`config.mk`:
```
export PLATFORM = ihp-sg13g2
export DESIGN_NAME = commit_monitor
export DESIGN_NICKNAME = d
export VERILOG_FILES = /design/src/rtl/commit_monitor_pkg.sv /design/src/rtl/commit_misr.sv /design/src/rtl/commit_monitor.sv
export SDC_FILE = /design/constraint.sdc
export NUM_CORES = 1
export LEC_CHECK = 0
export ABC_AREA = 1
export CORE_ASPECT_RATIO = 2
export CORE_MARGIN = 25
export CORE_UTILIZATION = 55
export DETAILED_ROUTE_END_ITERATION = 10
export DONT_BUFFER_PORTS = 1
export HOLD_SLACK_MARGIN = 0.02
export PLACE_DENSITY = 0.74
export SLEW_MARGIN = 5
export SYNTH_ARGS = -nofsm -noshare
export SYNTH_HDL_FRONTEND = slang
export SYNTH_SLANG_ARGS = --single-unit
```
`constraint.sdc`:
```
create_clock -name clk -period 7.5 [get_ports clk]
set_input_delay 1.5 -clock clk [delete_from_list [all_inputs] [get_ports clk]]
set_output_delay 1.5 -clock clk [all_outputs]
set_load 0.05 [all_outputs]
```
`src/rtl/commit_monitor_pkg.sv`:
```
// Shared types, constants and the MISR step function for commit_monitor.
package commit_monitor_pkg;

  typedef enum logic [1:0] {
    ST_RUN   = 2'd0,
    ST_DRAIN = 2'd1,
    ST_DONE  = 2'd2
  } cm_state_e;

  localparam logic [31:0] MISR_SEED = 32'hFFFF_FFFF;

  localparam int TAP_0 = 31;
  localparam int TAP_1 = 21;
  localparam int TAP_2 = 1;
  localparam int TAP_3 = 0;

  localparam logic [30:0] FAIL_LOOP = 31'h7FFF_FFFF;
  localparam logic [30:0] FAIL_SIG  = 31'h7FFF_FFFE;

  function automatic logic [31:0] misr_next(input logic [31:0] sig,
                                            input logic [31:0] data,
                                            input logic [4:0]  rd);
    logic fb;
    fb = sig[TAP_0] ^ sig[TAP_1] ^ sig[TAP_2] ^ sig[TAP_3];
    return {sig[30:0], fb} ^ data ^ {27'b0, rd};
  endfunction

endpackage

```
`src/rtl/commit_misr.sv`:
```
// 32-bit MISR folding architectural register writes into a signature.
module commit_misr
  import commit_monitor_pkg::*;
(
  input  logic        clk,
  input  logic        rst_n,
  input  logic        en,
  input  logic [31:0] data,
  input  logic [4:0]  rd,
  output logic [31:0] sig
);

  always_ff @(posedge clk or negedge rst_n) begin
    if (!rst_n)  sig <= MISR_SEED;
    else if (en) sig <= misr_next(sig, data, rd);
  end

endmodule

```
`src/rtl/commit_monitor.sv`:
```
// End-of-run monitor: detects tohost store, halt self-loop or timeout.
// Optional COMMIT_MONITOR_SIG_CHECK_EN also requires signature == EXP_SIG.
module commit_monitor
  import commit_monitor_pkg::*;
#(
  parameter logic [31:0] TOHOST_ADDR = 32'h0000_FFFC,
  parameter int          MAX_CYC     = 300,
  parameter int          DRAIN_CYC   = 4,
  parameter int          LOOP_CYC    = 16,
  parameter logic [31:0] EXP_SIG     = 32'h0000_0000
) (
  input  logic        clk,
  input  logic        rst_n,
  input  logic        wb_en,
  input  logic [4:0]  wb_rd,
  input  logic [31:0] wb_data,
  input  logic [31:0] if_pc,
  input  logic        dm_we,
  input  logic [31:0] dm_addr,
  input  logic [31:0] dm_wdata,
  output logic        done,
  output logic        pass,
  output logic        timeout,
  output logic [30:0] fail_code,
  output logic [31:0] retire_cnt,
  output logic [31:0] cycle_cnt,
  output logic [31:0] signature
);

  localparam int LW = $clog2(LOOP_CYC) + 1;
  localparam int DW = $clog2(DRAIN_CYC) + 1;
  localparam logic [31:0]   MAX_HIT   = 32'(MAX_CYC - 1);
  localparam logic [31:0]   LOOP_HIT  = 32'(LOOP_CYC - 2);
  localparam logic [DW-1:0] DRAIN_END = DW'(DRAIN_CYC - 1);

  cm_state_e     state_q, state_d;
  logic [31:0]   prev_pc_q;
  logic [LW-1:0] loop_q;
  logic [DW-1:0] drain_q;
  logic          tohost_q, tohost_d;
  logic          done_d, pass_d, timeout_d;
  logic [30:0]   fail_d;

  logic active, counted, sig_en, tohost, pc_same, self_loop, timeout_hit, drain_end;

  assign active      = (state_q != ST_DONE);
  assign counted     = wb_en && (wb_rd != 5'd0);
  assign sig_en      = active && counted;
  assign tohost      = dm_we && (dm_addr == TOHOST_ADDR);
  assign pc_same     = (if_pc == prev_pc_q);
  // Fires on the edge where the unchanged-PC count would reach LOOP_CYC-1.
  assign self_loop   = pc_same && (32'(loop_q) == LOOP_HIT);
  assign timeout_hit = (cycle_cnt == MAX_HIT);
  assign drain_end   = (drain_q == DRAIN_END);

  always_ff @(posedge clk or negedge rst_n) begin
    if (!rst_n) state_q <= ST_RUN;
    else        state_q <= state_d;
  end

  always_comb begin
    state_d = state_q;
    case (state_q)
      ST_RUN: begin
        if (tohost || self_loop) state_d = ST_DRAIN;
        else if (timeout_hit)    state_d = ST_DONE;
      end
      ST_DRAIN: if (timeout_hit || drain_end) state_d = ST_DONE;
      default:  state_d = ST_DONE;
    endcase
  end

`ifdef COMMIT_MONITOR_SIG_CHECK_EN
  logic [31:0] sig_final;
  assign sig_final = sig_en ? misr_next(signature, wb_data, wb_rd) : signature;
`else
  logic unused_cfg;
  assign unused_cfg = ^{EXP_SIG, FAIL_SIG, tohost_q};
`endif

  always_comb begin
    done_d    = done;
    pass_d    = pass;
    timeout_d = timeout;
    fail_d    = fail_code;
    tohost_d  = tohost_q;
    case (state_q)
      ST_RUN: begin
        if (tohost) begin
          pass_d   = (dm_wdata == 32'd1);
          fail_d   = dm_wdata[31:1];
          tohost_d = 1'b1;
        end else if (self_loop) begin
          pass_d = 1'b0;
          fail_d = FAIL_LOOP;
        end else if (timeout_hit) begin
          done_d    = 1'b1;
          timeout_d = 1'b1;
          pass_d    = 1'b0;
        end
      end
      ST_DRAIN: begin
        if (timeout_hit) begin
          done_d    = 1'b1;
          timeout_d = 1'b1;
          pass_d    = 1'b0;
        end else if (drain_end) begin
          done_d = 1'b1;
`ifdef COMMIT_MONITOR_SIG_CHECK_EN
          if (tohost_q && (sig_final != EXP_SIG)) begin
            pass_d = 1'b0;
            fail_d = FAIL_SIG;
          end
`endif
        end
      end
      default: ;
    endcase
  end

  always_ff @(posedge clk or negedge rst_n) begin
    if (!rst_n) begin
      done       <= 1'b0;
      pass       <= 1'b0;
      timeout    <= 1'b0;
      fail_code  <= 31'd0;
      tohost_q   <= 1'b0;
      retire_cnt <= 32'd0;
      cycle_cnt  <= 32'd0;
      prev_pc_q  <= 32'd0;
      loop_q     <= '0;
      drain_q    <= '0;
    end else begin
      done      <= done_d;
      pass      <= pass_d;
      timeout   <= timeout_d;
      fail_code <= fail_d;
      tohost_q  <= tohost_d;
      if (active && (cycle_cnt != '1))            cycle_cnt  <= cycle_cnt + 32'd1;
      if (sig_en && (retire_cnt != '1))           retire_cnt <= retire_cnt + 32'd1;
      prev_pc_q <= if_pc;
      if (!pc_same)          loop_q <= '0;
      else if (loop_q != '1) loop_q <= loop_q + 1'b1;
      drain_q <= (state_q == ST_DRAIN) ? drain_q + 1'b1 : '0;
    end
  end

  commit_misr u_misr (
    .clk   (clk),
    .rst_n (rst_n),
    .en    (sig_en),
    .data  (wb_data),
    .rd    (wb_rd),
    .sig   (signature)
  );

endmodule

```
==> flow_metrics.py, run 1 <==
metrics = {
    "run_status": {
        "status": "complete, but fails checks",
        "violations": "fanout limit",
    },
    "pwr": {
        "finalPower_uw": 2402,
        "vdd_ir_drop_max_uv": 1620,
        "power_density_nw_per_um2": 144.6,
        "leakagePower_uw": 0.7549,
    },
    "worst_setup_path": {
        "arrival_ns": 4.45,
        "crit_type": "register to register",
        "path_cells": "nand3_1 -> nor3_2 -> nand4_1 -> nor3_2 -> nand4_1 -> nor3_2 -> nand4_1 -> nor3_2 -> nand4_1 -> nor3_2 -> nand3_1 -> nand2_2 -> buf_1 -> buf_1 -> buf_1 -> buf_1 -> buf_1 -> nand2_2 -> o21ai_1",
        "slowest_stage": "dfrbpq_1",
        "path_delay_family": "simple AND/OR/NAND/NOR gates",
        "path_buf_inv": 5,
        "slowest_delay_ns": 0.38,
        "endpoint_kind": "register",
        "worstPathRequired_ns": 7.73,
        "path_max_fanout": 8,
        "cp-start-kind": "register",
    },
    "floorplanning": {
        "io_pins": 267,
        "start_util_pct": 56.40,
        "nWellTaps": 0,
        "design.core.area_um2": 27010,
        "chipWidth_um": 167.7,
        "die-area_um2": 47840,
        "rows": 61,
        "fp.dieH_um": 285.3,
    },
    "detailed_routing": {
        "wl_metal3_um": 14590,
        "drcViolationCount": 0,
        "wl_per_cell_um": 32.48,
        "wl_metal4_um": 590,
        "antenna_left": 0,
        "viasPerCell": 6.334,
        "wl_metal2_um": 15900,
        "drt_iter0_drc": 363,
        "vias": 6062,
        "totalWireLength_um": 31080,
        "dr.pass1.iters": 5,
    },
    "sta": {
        "drv_slew": 0,
        "slew_headroom_pct": 72.53,
        "tns_ns": 0,
        "worstMarginPinSlew_ns": 0.6889,
        "hold_viol": 0,
        "finalWorstSetupSlack_ns": 3.280,
        "fin_crit_ns": 4.220,
        "fin_worst_skew_ns": 0.004980,
        "fanout_violations": 1,
        "min_period_over_period_pct": 56.27,
        "fmax_mhz": 237.0,
        "rsz0062_at_grt": "false",
        "setup_viol": 0,
    },
    "clocking": {
        "worstSkewPairLatency_ns": 0.37,
        "cts_tree": "built",
        "max-clock-path-buffers": 3,
        "path_clk_slew_ns": 0.03,
        "numCtsBuffers": 49,
        "cts_max_level": 5,
        "cts_setup_buffers": 0,
        "cts_resized": 0,
        "clock-sinks": 172,
        "cts_root_buf": "buf_8",
        "cts-hold-fix-buffers": 0,
    },
    "global_routing": {
        "gr-usage-metal4_pct": 0.01872,
        "overflow": 0,
        "metal3_usage_pct": 13.97,
        "grt_pass1_wl_um": 46580,
        "grt_max_degree": 173,
        "globalRouteTotalUtil_pct": 8.712,
        "antenna_found_initial": 0,
        "grt_pass1_vias": 6026,
        "metal2_usage_pct": 21.70,
        "busiest_layer": "Metal2",
    },
    "synthesis": {
        "synth.avg_cell_area_um2": 17.09,
        "syn_inst": 891,
        "synth_seq_cells": 172,
        "ys_types": 25,
        "yosys-top-cells-area": "dfrbpq_1, xnor2_1, inv_1, o21ai_1, nand2_1",
        "yosysWarnings": 1,
        "synth_area_um2": 15230,
        "ys_seq_area_share_pct": 55.33,
        "synthesis.nets": 1028,
        "yosysTopAreaCell": "dfrbpq_1",
        "synth_top_area_share_pct": 55.33,
    },
    "placement": {
        "dp_slack_ns": 3.333,
        "port_buffers": 0,
        "gp_congestion": 0.6081,
        "dp_hpwl_um": 24590,
    },
    "cells_and_area": {
        "layout.cells.most_common": "dfrbpq_1",
        "nNetsFinal": 1084,
        "diodes": 0,
        "fill_cells": 1326,
        "layout-drive-gt1-share_pct": 8.882,
        "layout_common_cells": "dfrbpq_1, inv_1, xnor2_1",
        "syn_to_final_growth_pct": 9.078,
    },
    "job": {
        "maxCapViolCount": 0,
    },
    "worst_hold_path": {
        "hold_path_class": "register to register",
    },
}
-- per-layer routing --
metal,share of wire [%],vias up
Metal5,0.0097,-
Metal4,1.9,2
Metal3,47,108
Metal2,51,2797
Metal1,-,3155
-- cell usage after synthesis --
cell / number
a21o_1: 4
a21oi_1: 20
a221oi_1: 1
a22oi_1: 33
and2_1: 1
buf_1: 21
buf_16: 5
buf_8: 2
dfrbpq_1: 172
inv_1: 159
nand2_1: 83
nand2_2: 31
nand2b_1: 8
nand3_1: 24
nand3b_1: 1
nand4_1: 36
nor2_1: 41
nor2b_1: 11
nor3_1: 18
nor3_2: 5
nor4_1: 27
o21ai_1: 74
or4_1: 1
xnor2_1: 97
xor2_1: 16
-- worst paths after layout --
| check | to | slack (ns) | from | depth (start not counted) |
|---|---|---|---|---|
| hold / removal | drain_q[0]$_DFF_PN0_ | 0.29 | drain_q[0]$_DFF_PN0_ | 1 |
| min in group asynchronous | u_misr.sig[20]$_DFFE_PN1P_ | 1.25 | rst_n | 0 |
| max in group asynchronous | cycle_cnt[31]$_DFFE_PN0P_ | 6.06 | rst_n | 0 |
| setup / recovery | cycle_cnt[14]$_DFFE_PN0P_ | 3.28 | cycle_cnt[1]$_DFFE_PN0P_ | 19 |
| hold reg to reg | drain_q[0]$_DFF_PN0_ | 0.29 | drain_q[0]$_DFF_PN0_ | 1 |
| setup reg to reg | cycle_cnt[14]$_DFFE_PN0P_ | 3.28 | cycle_cnt[1]$_DFFE_PN0P_ | 19 |
-- through the flow --
step	std cells	instance area, um2	hold WS [ns]	utilization (%)
global route	957	16610	0.3069	61.52
detailed placement	896	15040	0.2812	55.70
global placement	896	15040	0.2776	55.70
floorplan	891	15230	0.2611	-
CTS	957	16610	0.2898	61.52
finish	957	16610	0.2868	61.52
-- final cells by class --
type                       instances  area (um2)  share of cell area (%)
clock buffer                      49        1504                   9.054
clock inverter                    12       65.32                  0.3932
inverter                         159       865.5                   5.210
multi-input combinational        532        5512                   33.18
sequential                       172        8426                   50.72
timing repair buffer              33       239.5                   1.442
-- sequential cells by signal, indices dropped and copies added (netlist names), 2 cells and up --
name,count
cycle_cnt,32
drain_q,3
fail_code,31
loop_q,5
prev_pc_q,32
retire_cnt,32
state_q,2
u_misr.sig,32
-- cells by family after synthesis --
kind of cell / after synthesis / share of synthesized area, %
AOI/OAI and AO/OA: 132 / 8.379
xor gates and xnor gates: 113 / 10.77
buffers and inverters: 187 / 8.483
DFF: 172 / 55.33
and+or+nand+nor: 287 / 17.04
-- power by group --
part	switching (uW)	internal [uW]	total (uW)
Combinational	106	46.7	153
Clock	294	637	931
Sequential	48.8	1270	1320
Power figures use the tool's default switching activity.
==> run 2, diff against run 1 <==
- clock period: 7.5 -> 4.3 ns (I/O delays scaled with it)
==> flow_metrics.py, run 2 (synthesized netlist as in run 1, its figures left out) <==
metrics = {
    "run_status": {
        "status": "complete, but fails checks",
        "violations": "fanout limit",
    },
    "clocking": {
        "cts_setup_buffers": 0,
        "worstSkewPairLatency_ns": 0.37,
        "cts_tree": "built",
        "cts-hold-fix-buffers": 0,
        "cts_resized": 0,
        "path_clk_slew_ns": 0.03,
        "cts_root_buf": "buf_8",
        "max-clock-path-buffers": 3,
        "numCtsBuffers": 49,
        "clock-sinks": 172,
        "cts_max_level": 5,
    },
    "placement": {
        "gp_congestion": 0.6060,
        "dp_hpwl_um": 24580,
        "port_buffers": 0,
        "dp_cells": 898,
    },
    "pwr": {
        "p_int_uw": 3405,
        "leakagePower_uw": 0.7524,
        "vdd_ir_drop_max_uv": 4604,
        "pwr-share-comb_pct": 6.3,
        "power_switching_uw": 793.3,
        "power_density_nw_per_um2": 252.5,
        "swShare_pct": 18.89,
        "seqPwrFrac_pct": 54.7,
        "finalPower_uw": 4199,
        "pwr-share-clk_pct": 39.0,
    },
    "floorplanning": {
        "chipWidth_um": 167.7,
        "rows": 61,
        "io_pins": 267,
        "fp.dieH_um": 285.3,
        "design.core.area_um2": 27010,
        "nWellTaps": 0,
        "start_util_pct": 56.40,
        "die-area_um2": 47840,
    },
    "worst_setup_path": {
        "crit_type": "register to register",
        "slowest_stage": "dfrbpq_1",
        "path_max_fanout": 8,
        "path_buf_inv": 2,
        "slowest_delay_ns": 0.38,
        "timing.rr.start": "cycle_cnt[1]$_DFFE_PN0P_",
        "endpoint_kind": "register",
        "worstPathRequired_ns": 4.53,
        "arrival_ns": 3.89,
        "path_delay_family": "simple AND/OR/NAND/NOR gates",
        "path_cells": "nand3_1 -> nor3_2 -> nand4_1 -> nor3_2 -> nand4_1 -> nor3_2 -> nand4_1 -> nor3_2 -> nand4_1 -> nor3_2 -> nand3_1 -> nand2_2 -> buf_1 -> buf_1 -> nand2_2 -> o21ai_1",
        "rr_worst_depth": 16,
        "cp-start-kind": "register",
        "r2r_slack_ns": 0.64,
        "rr_endpoint": "cycle_cnt[15]$_DFFE_PN0P_",
        "crit_top_cell": "nor3_2",
    },
    "cells_and_area": {
        "layout.cells.most_common": "dfrbpq_1",
        "syn_to_final_growth_pct": 9.173,
        "final_cell_count_no_fill": 959,
        "final_core_util_pct": 61.57,
        "layout-drive-gt1-share_pct": 8.863,
        "fill_cells": 1341,
        "nNetsFinal": 1086,
        "diodes": 0,
        "layout_common_cells": "dfrbpq_1, inv_1, xnor2_1",
    },
    "detailed_routing": {
        "wl_metal3_um": 14790,
        "dr.pass1.iters": 4,
        "drt_iter0_drc": 352,
        "wl_per_cell_um": 32.44,
        "wl_metal2_um": 15710,
        "route.top_layer_used": "Metal5",
        "antenna_left": 0,
        "wl_metal4_um": 575,
        "viasPerCell": 6.346,
        "vias": 6086,
        "drcViolationCount": 0,
        "totalWireLength_um": 31110,
    },
    "sta": {
        "rsz0062_at_grt": "false",
        "hold_viol": 0,
        "tns_ns": 0,
        "min_period_over_period_pct": 85.07,
        "fin_crit_ns": 3.658,
        "fmax_mhz": 273.4,
        "setup_viol": 0,
        "fin_worst_skew_ns": 0.006598,
        "worstMarginPinSlew_ns": 0.6281,
        "slew_headroom_pct": 74.95,
        "drv_slew": 0,
        "fanout_violations": 1,
    },
    "global_routing": {
        "grt_pass1_wl_um": 46260,
        "overflow": 0,
        "antenna_found_initial": 0,
        "globalRouteTotalUtil_pct": 8.693,
        "grt_pass1_vias": 6083,
        "grt_max_degree": 173,
    },
    "worst_hold_path": {
        "hold-path-cell-count": 1,
        "hold_path_class": "register to register",
        "hold_start": "drain_q[0]$_DFF_PN0_",
        "min_delay_worst_endpoint": "drain_q[0]$_DFF_PN0_",
    },
    "job": {
        "maxCapViolCount": 0,
    },
}
-- run 2: changes by cell type in the layout (fill, tap and decap cells not counted), sizes merged --
cell and change:
buf +2
-- run 2: how the worst max path moves through the flow --
stage	start	end	depth (start not counted)
final	cycle_cnt[1]$_DFFE_PN0P_	cycle_cnt[15]$_DFFE_PN0P_	16
after global routing	cycle_cnt[0]$_DFFE_PN0P_	cycle_cnt[15]$_DFFE_PN0P_	16
after CTS	cycle_cnt[1]$_DFFE_PN0P_	cycle_cnt[15]$_DFFE_PN0P_	16
after detailed placement	cycle_cnt[1]$_DFFE_PN0P_	cycle_cnt[15]$_DFFE_PN0P_	16
after global placement	cycle_cnt[2]$_DFFE_PN0P_	cycle_cnt[18]$_DFFE_PN0P_	16
after floorplan	cycle_cnt[1]$_DFFE_PN0P_	cycle_cnt[25]$_DFFE_PN0P_	16
-- run 2: per-stage QoR --
stage	worst slack, ns	hold WS, ns	cell area, um2
after floorplan	1.569	0.2611	15230
final	0.6419	0.2902	16630
after global placement	0.8691	0.2788	15060
after detailed placement	0.7261	0.2850	15060
after global routing	0.3135	0.2999	16630
after CTS	0.6733	0.2920	16630
-- run 2: cell type report --
type | instances | area (um2) | share of cell area, %
clock inverter | 12 | 65.32 | 0.3928
sequential | 172 | 8426 | 50.68
timing repair buffer | 35 | 254.0 | 1.528
multi-input combinational | 532 | 5512 | 33.15
clock buffer | 49 | 1504 | 9.046
inverter | 159 | 865.5 | 5.205
-- run 2: metal layers --
layer	vias to the layer above	track usage [%]
Metal4	2	0
Metal3	106	14.14
Metal1	3168	-
Metal2	2810	21.41
Metal5	-	0
-- run 2: power by group through the flow --
stage                     Clock [uW]  Sequential, uW  Combinational [uW]
after floorplan                    0            2300                 237
after global placement             0            2310                 266
after detailed placement           0            2320                 269
after CTS                       1650            2300                 270
after global routing            1720            2310                 290
final                           1640            2300                 266
==> run 3, diff against run 2 <==
==> constraint.sdc (replaced) <==
create_clock -name clk -period 4.3 [get_ports clk]
set_input_delay 0.215 -clock clk [delete_from_list [all_inputs] [get_ports clk]]
set_output_delay 0.215 -clock clk [all_outputs]
set_load 0.05 [all_outputs]
==> flow_metrics.py, run 3 (synthesized netlist as in run 1, its figures left out) <==
metrics = {
    "run_status": {
        "status": "complete, but fails checks",
        "violations": "hold timing, fanout limit",
    },
    "floorplanning": {
        "chipWidth_um": 167.7,
        "design.core.area_um2": 27010,
        "rows": 61,
        "die-area_um2": 47840,
        "nWellTaps": 0,
        "io_pins": 267,
        "start_util_pct": 56.40,
        "fp.dieH_um": 285.3,
    },
    "worst_setup_path": {
        "worstPathRequired_ns": 4.53,
        "path_max_fanout": 8,
        "crit_top_cell": "nor3_2",
        "slowest_stage": "dfrbpq_1",
        "path_buf_inv": 3,
        "crit_type": "register to register",
        "path_cells": "nand3_1 -> nor3_2 -> nand4_1 -> nor3_2 -> nand4_1 -> nor3_2 -> nand4_1 -> nor3_2 -> nand4_1 -> nor3_2 -> nand3_1 -> nand2_2 -> buf_2 -> buf_2 -> buf_1 -> nand2_2 -> o21ai_1",
        "rr_worst_depth": 17,
        "crit_cells": 17,
        "arrival_ns": 3.94,
        "cp-start-kind": "register",
        "slowest_delay_ns": 0.38,
        "endpoint_kind": "register",
        "path_delay_family": "simple AND/OR/NAND/NOR gates",
    },
    "global_routing": {
        "grt_pass1_wl_um": 51470,
        "grt_pass1_vias": 6485,
        "overflow": 0,
        "globalRouteTotalUtil_pct": 9.695,
        "antenna_found_initial": 0,
        "grt_max_degree": 160,
    },
    "sta": {
        "rsz0062_at_grt": "false",
        "hold_viol": 10,
        "worstMarginPinSlew_ns": 0.6819,
        "setup_viol": 0,
        "fanout_violations": 1,
        "fin_crit_ns": 3.707,
        "fin_worst_skew_ns": 0.008165,
        "tns_ns": 0,
        "slew_headroom_pct": 72.81,
        "fin_hold_ws_ns": -0.02637,
        "min_period_over_period_pct": 86.21,
        "drv_slew": 0,
        "fmax_mhz": 269.8,
    },
    "detailed_routing": {
        "wl_per_cell_um": 33.49,
        "viasPerCell": 6.326,
        "vias": 6642,
        "drt_iter0_drc": 377,
        "antenna_left": 0,
        "dr.pass1.iters": 4,
        "totalWireLength_um": 35160,
        "drcViolationCount": 0,
    },
    "cells_and_area": {
        "syn_to_final_growth_pct": 18.95,
        "final_core_util_pct": 67.09,
        "nNetsFinal": 1177,
        "multi_input_area_um2": 5512,
        "layout.cells.most_common": "dfrbpq_1",
        "final-seq-area_um2": 8426,
        "diodes": 0,
        "layout_common_cells": "dfrbpq_1, inv_1, xnor2_1",
        "layout-drive-gt1-share_pct": 8.286,
        "fill_cells": 1159,
    },
    "clocking": {
        "worstSkewPairLatency_ns": 0.37,
        "cts_root_buf": "buf_8",
        "numCtsBuffers": 49,
        "cts_max_level": 5,
        "cts_resized": 0,
        "cts_tree": "built",
        "cts_setup_buffers": 0,
        "path_clk_slew_ns": 0.03,
        "clock-sinks": 172,
        "cts-hold-fix-buffers": 90,
        "max-clock-path-buffers": 3,
    },
    "pwr": {
        "leakagePower_uw": 0.7105,
        "p_int_uw": 3450,
        "power_switching_uw": 819.7,
        "pwr-share-clk_pct": 38.5,
        "seqPwrFrac_pct": 53.9,
        "swShare_pct": 19.20,
        "power_density_nw_per_um2": 235.7,
        "vdd_ir_drop_max_uv": 6151,
        "pwr-share-comb_pct": 7.7,
    },
    "worst_hold_path": {
        "hold_path_class": "primary input to async pin",
    },
    "job": {
        "maxCapViolCount": 0,
    },
    "placement": {
        "port_buffers": 0,
        "gp_congestion": 0.6077,
        "dp_hpwl_um": 24820,
    },
}
## run 3: changes by cell type in the layout (fill, tap and decap cells not counted), sizes merged
cell	before	now
dlygate4sd3	0	91
## run 3: path summary, 6_finish.rpt
check	endpoint	slack, ns	from
min reg2reg	drain_q[1]$_DFF_PN0_	0.29	drain_q[1]$_DFF_PN0_
min	u_misr.sig[14]$_DFFE_PN1P_	-0.03	rst_n
min in group clk	fail_code[29]$_DFFE_PN0P_	0.07	dm_wdata[30]
max	cycle_cnt[4]$_DFFE_PN0P_	0.59	cycle_cnt[1]$_DFFE_PN0P_
max in group asynchronous	u_misr.sig[23]$_DFFE_PN1P_	3.62	rst_n
max reg2reg	cycle_cnt[4]$_DFFE_PN0P_	0.59	cycle_cnt[1]$_DFFE_PN0P_
## run 3: cell type report
| type | count | share of cell area, % |
|---|---|---|
| Sequential cell | 172 | 46.51 |
| Clock buffer | 49 | 8.302 |
| Clock inverter | 12 | 0.3605 |
| Multi-Input combinational cell | 532 | 30.43 |
| Inverter | 159 | 4.777 |
| Timing Repair Buffer | 126 | 9.624 |
## run 3: per-layer routing
| layer | track usage (%) | up-vias | routed length, um |
|---|---|---|---|
| Metal5 | 0 | - | 0 |
| Metal4 | 0.1872 | 0 | 1040 |
| Metal3 | 14.97 | 172 | 15890 |
| Metal2 | 24.72 | 3122 | 18240 |
| Metal1 | - | 3348 | - |
## run 3: power groups by stage
stage               Combinational [uW]  Clock (uW)  Sequential [uW]
global placement                   266           0             2310
floorplan                          237           0             2300
detailed placement                 272           0             2320
global route                       351        1730             2310
CTS                                326        1650             2300
finish                             328        1640             2300
## run 3: through the flow
stage	total power (uW)	hold WS [ns]	instances	worst slack [ns]	cell area [um2]
after floorplan	2534	0.2472	891	1.569	15230
after global placement	2579	0.2480	896	0.7992	15050
after detailed placement	2587	0.2479	896	0.6187	15050
after CTS	4273	0.02857	1047	0.6126	18090
after global routing	4387	0.02090	1050	0.2428	18120
final	4270	-0.02637	1050	0.5930	18120
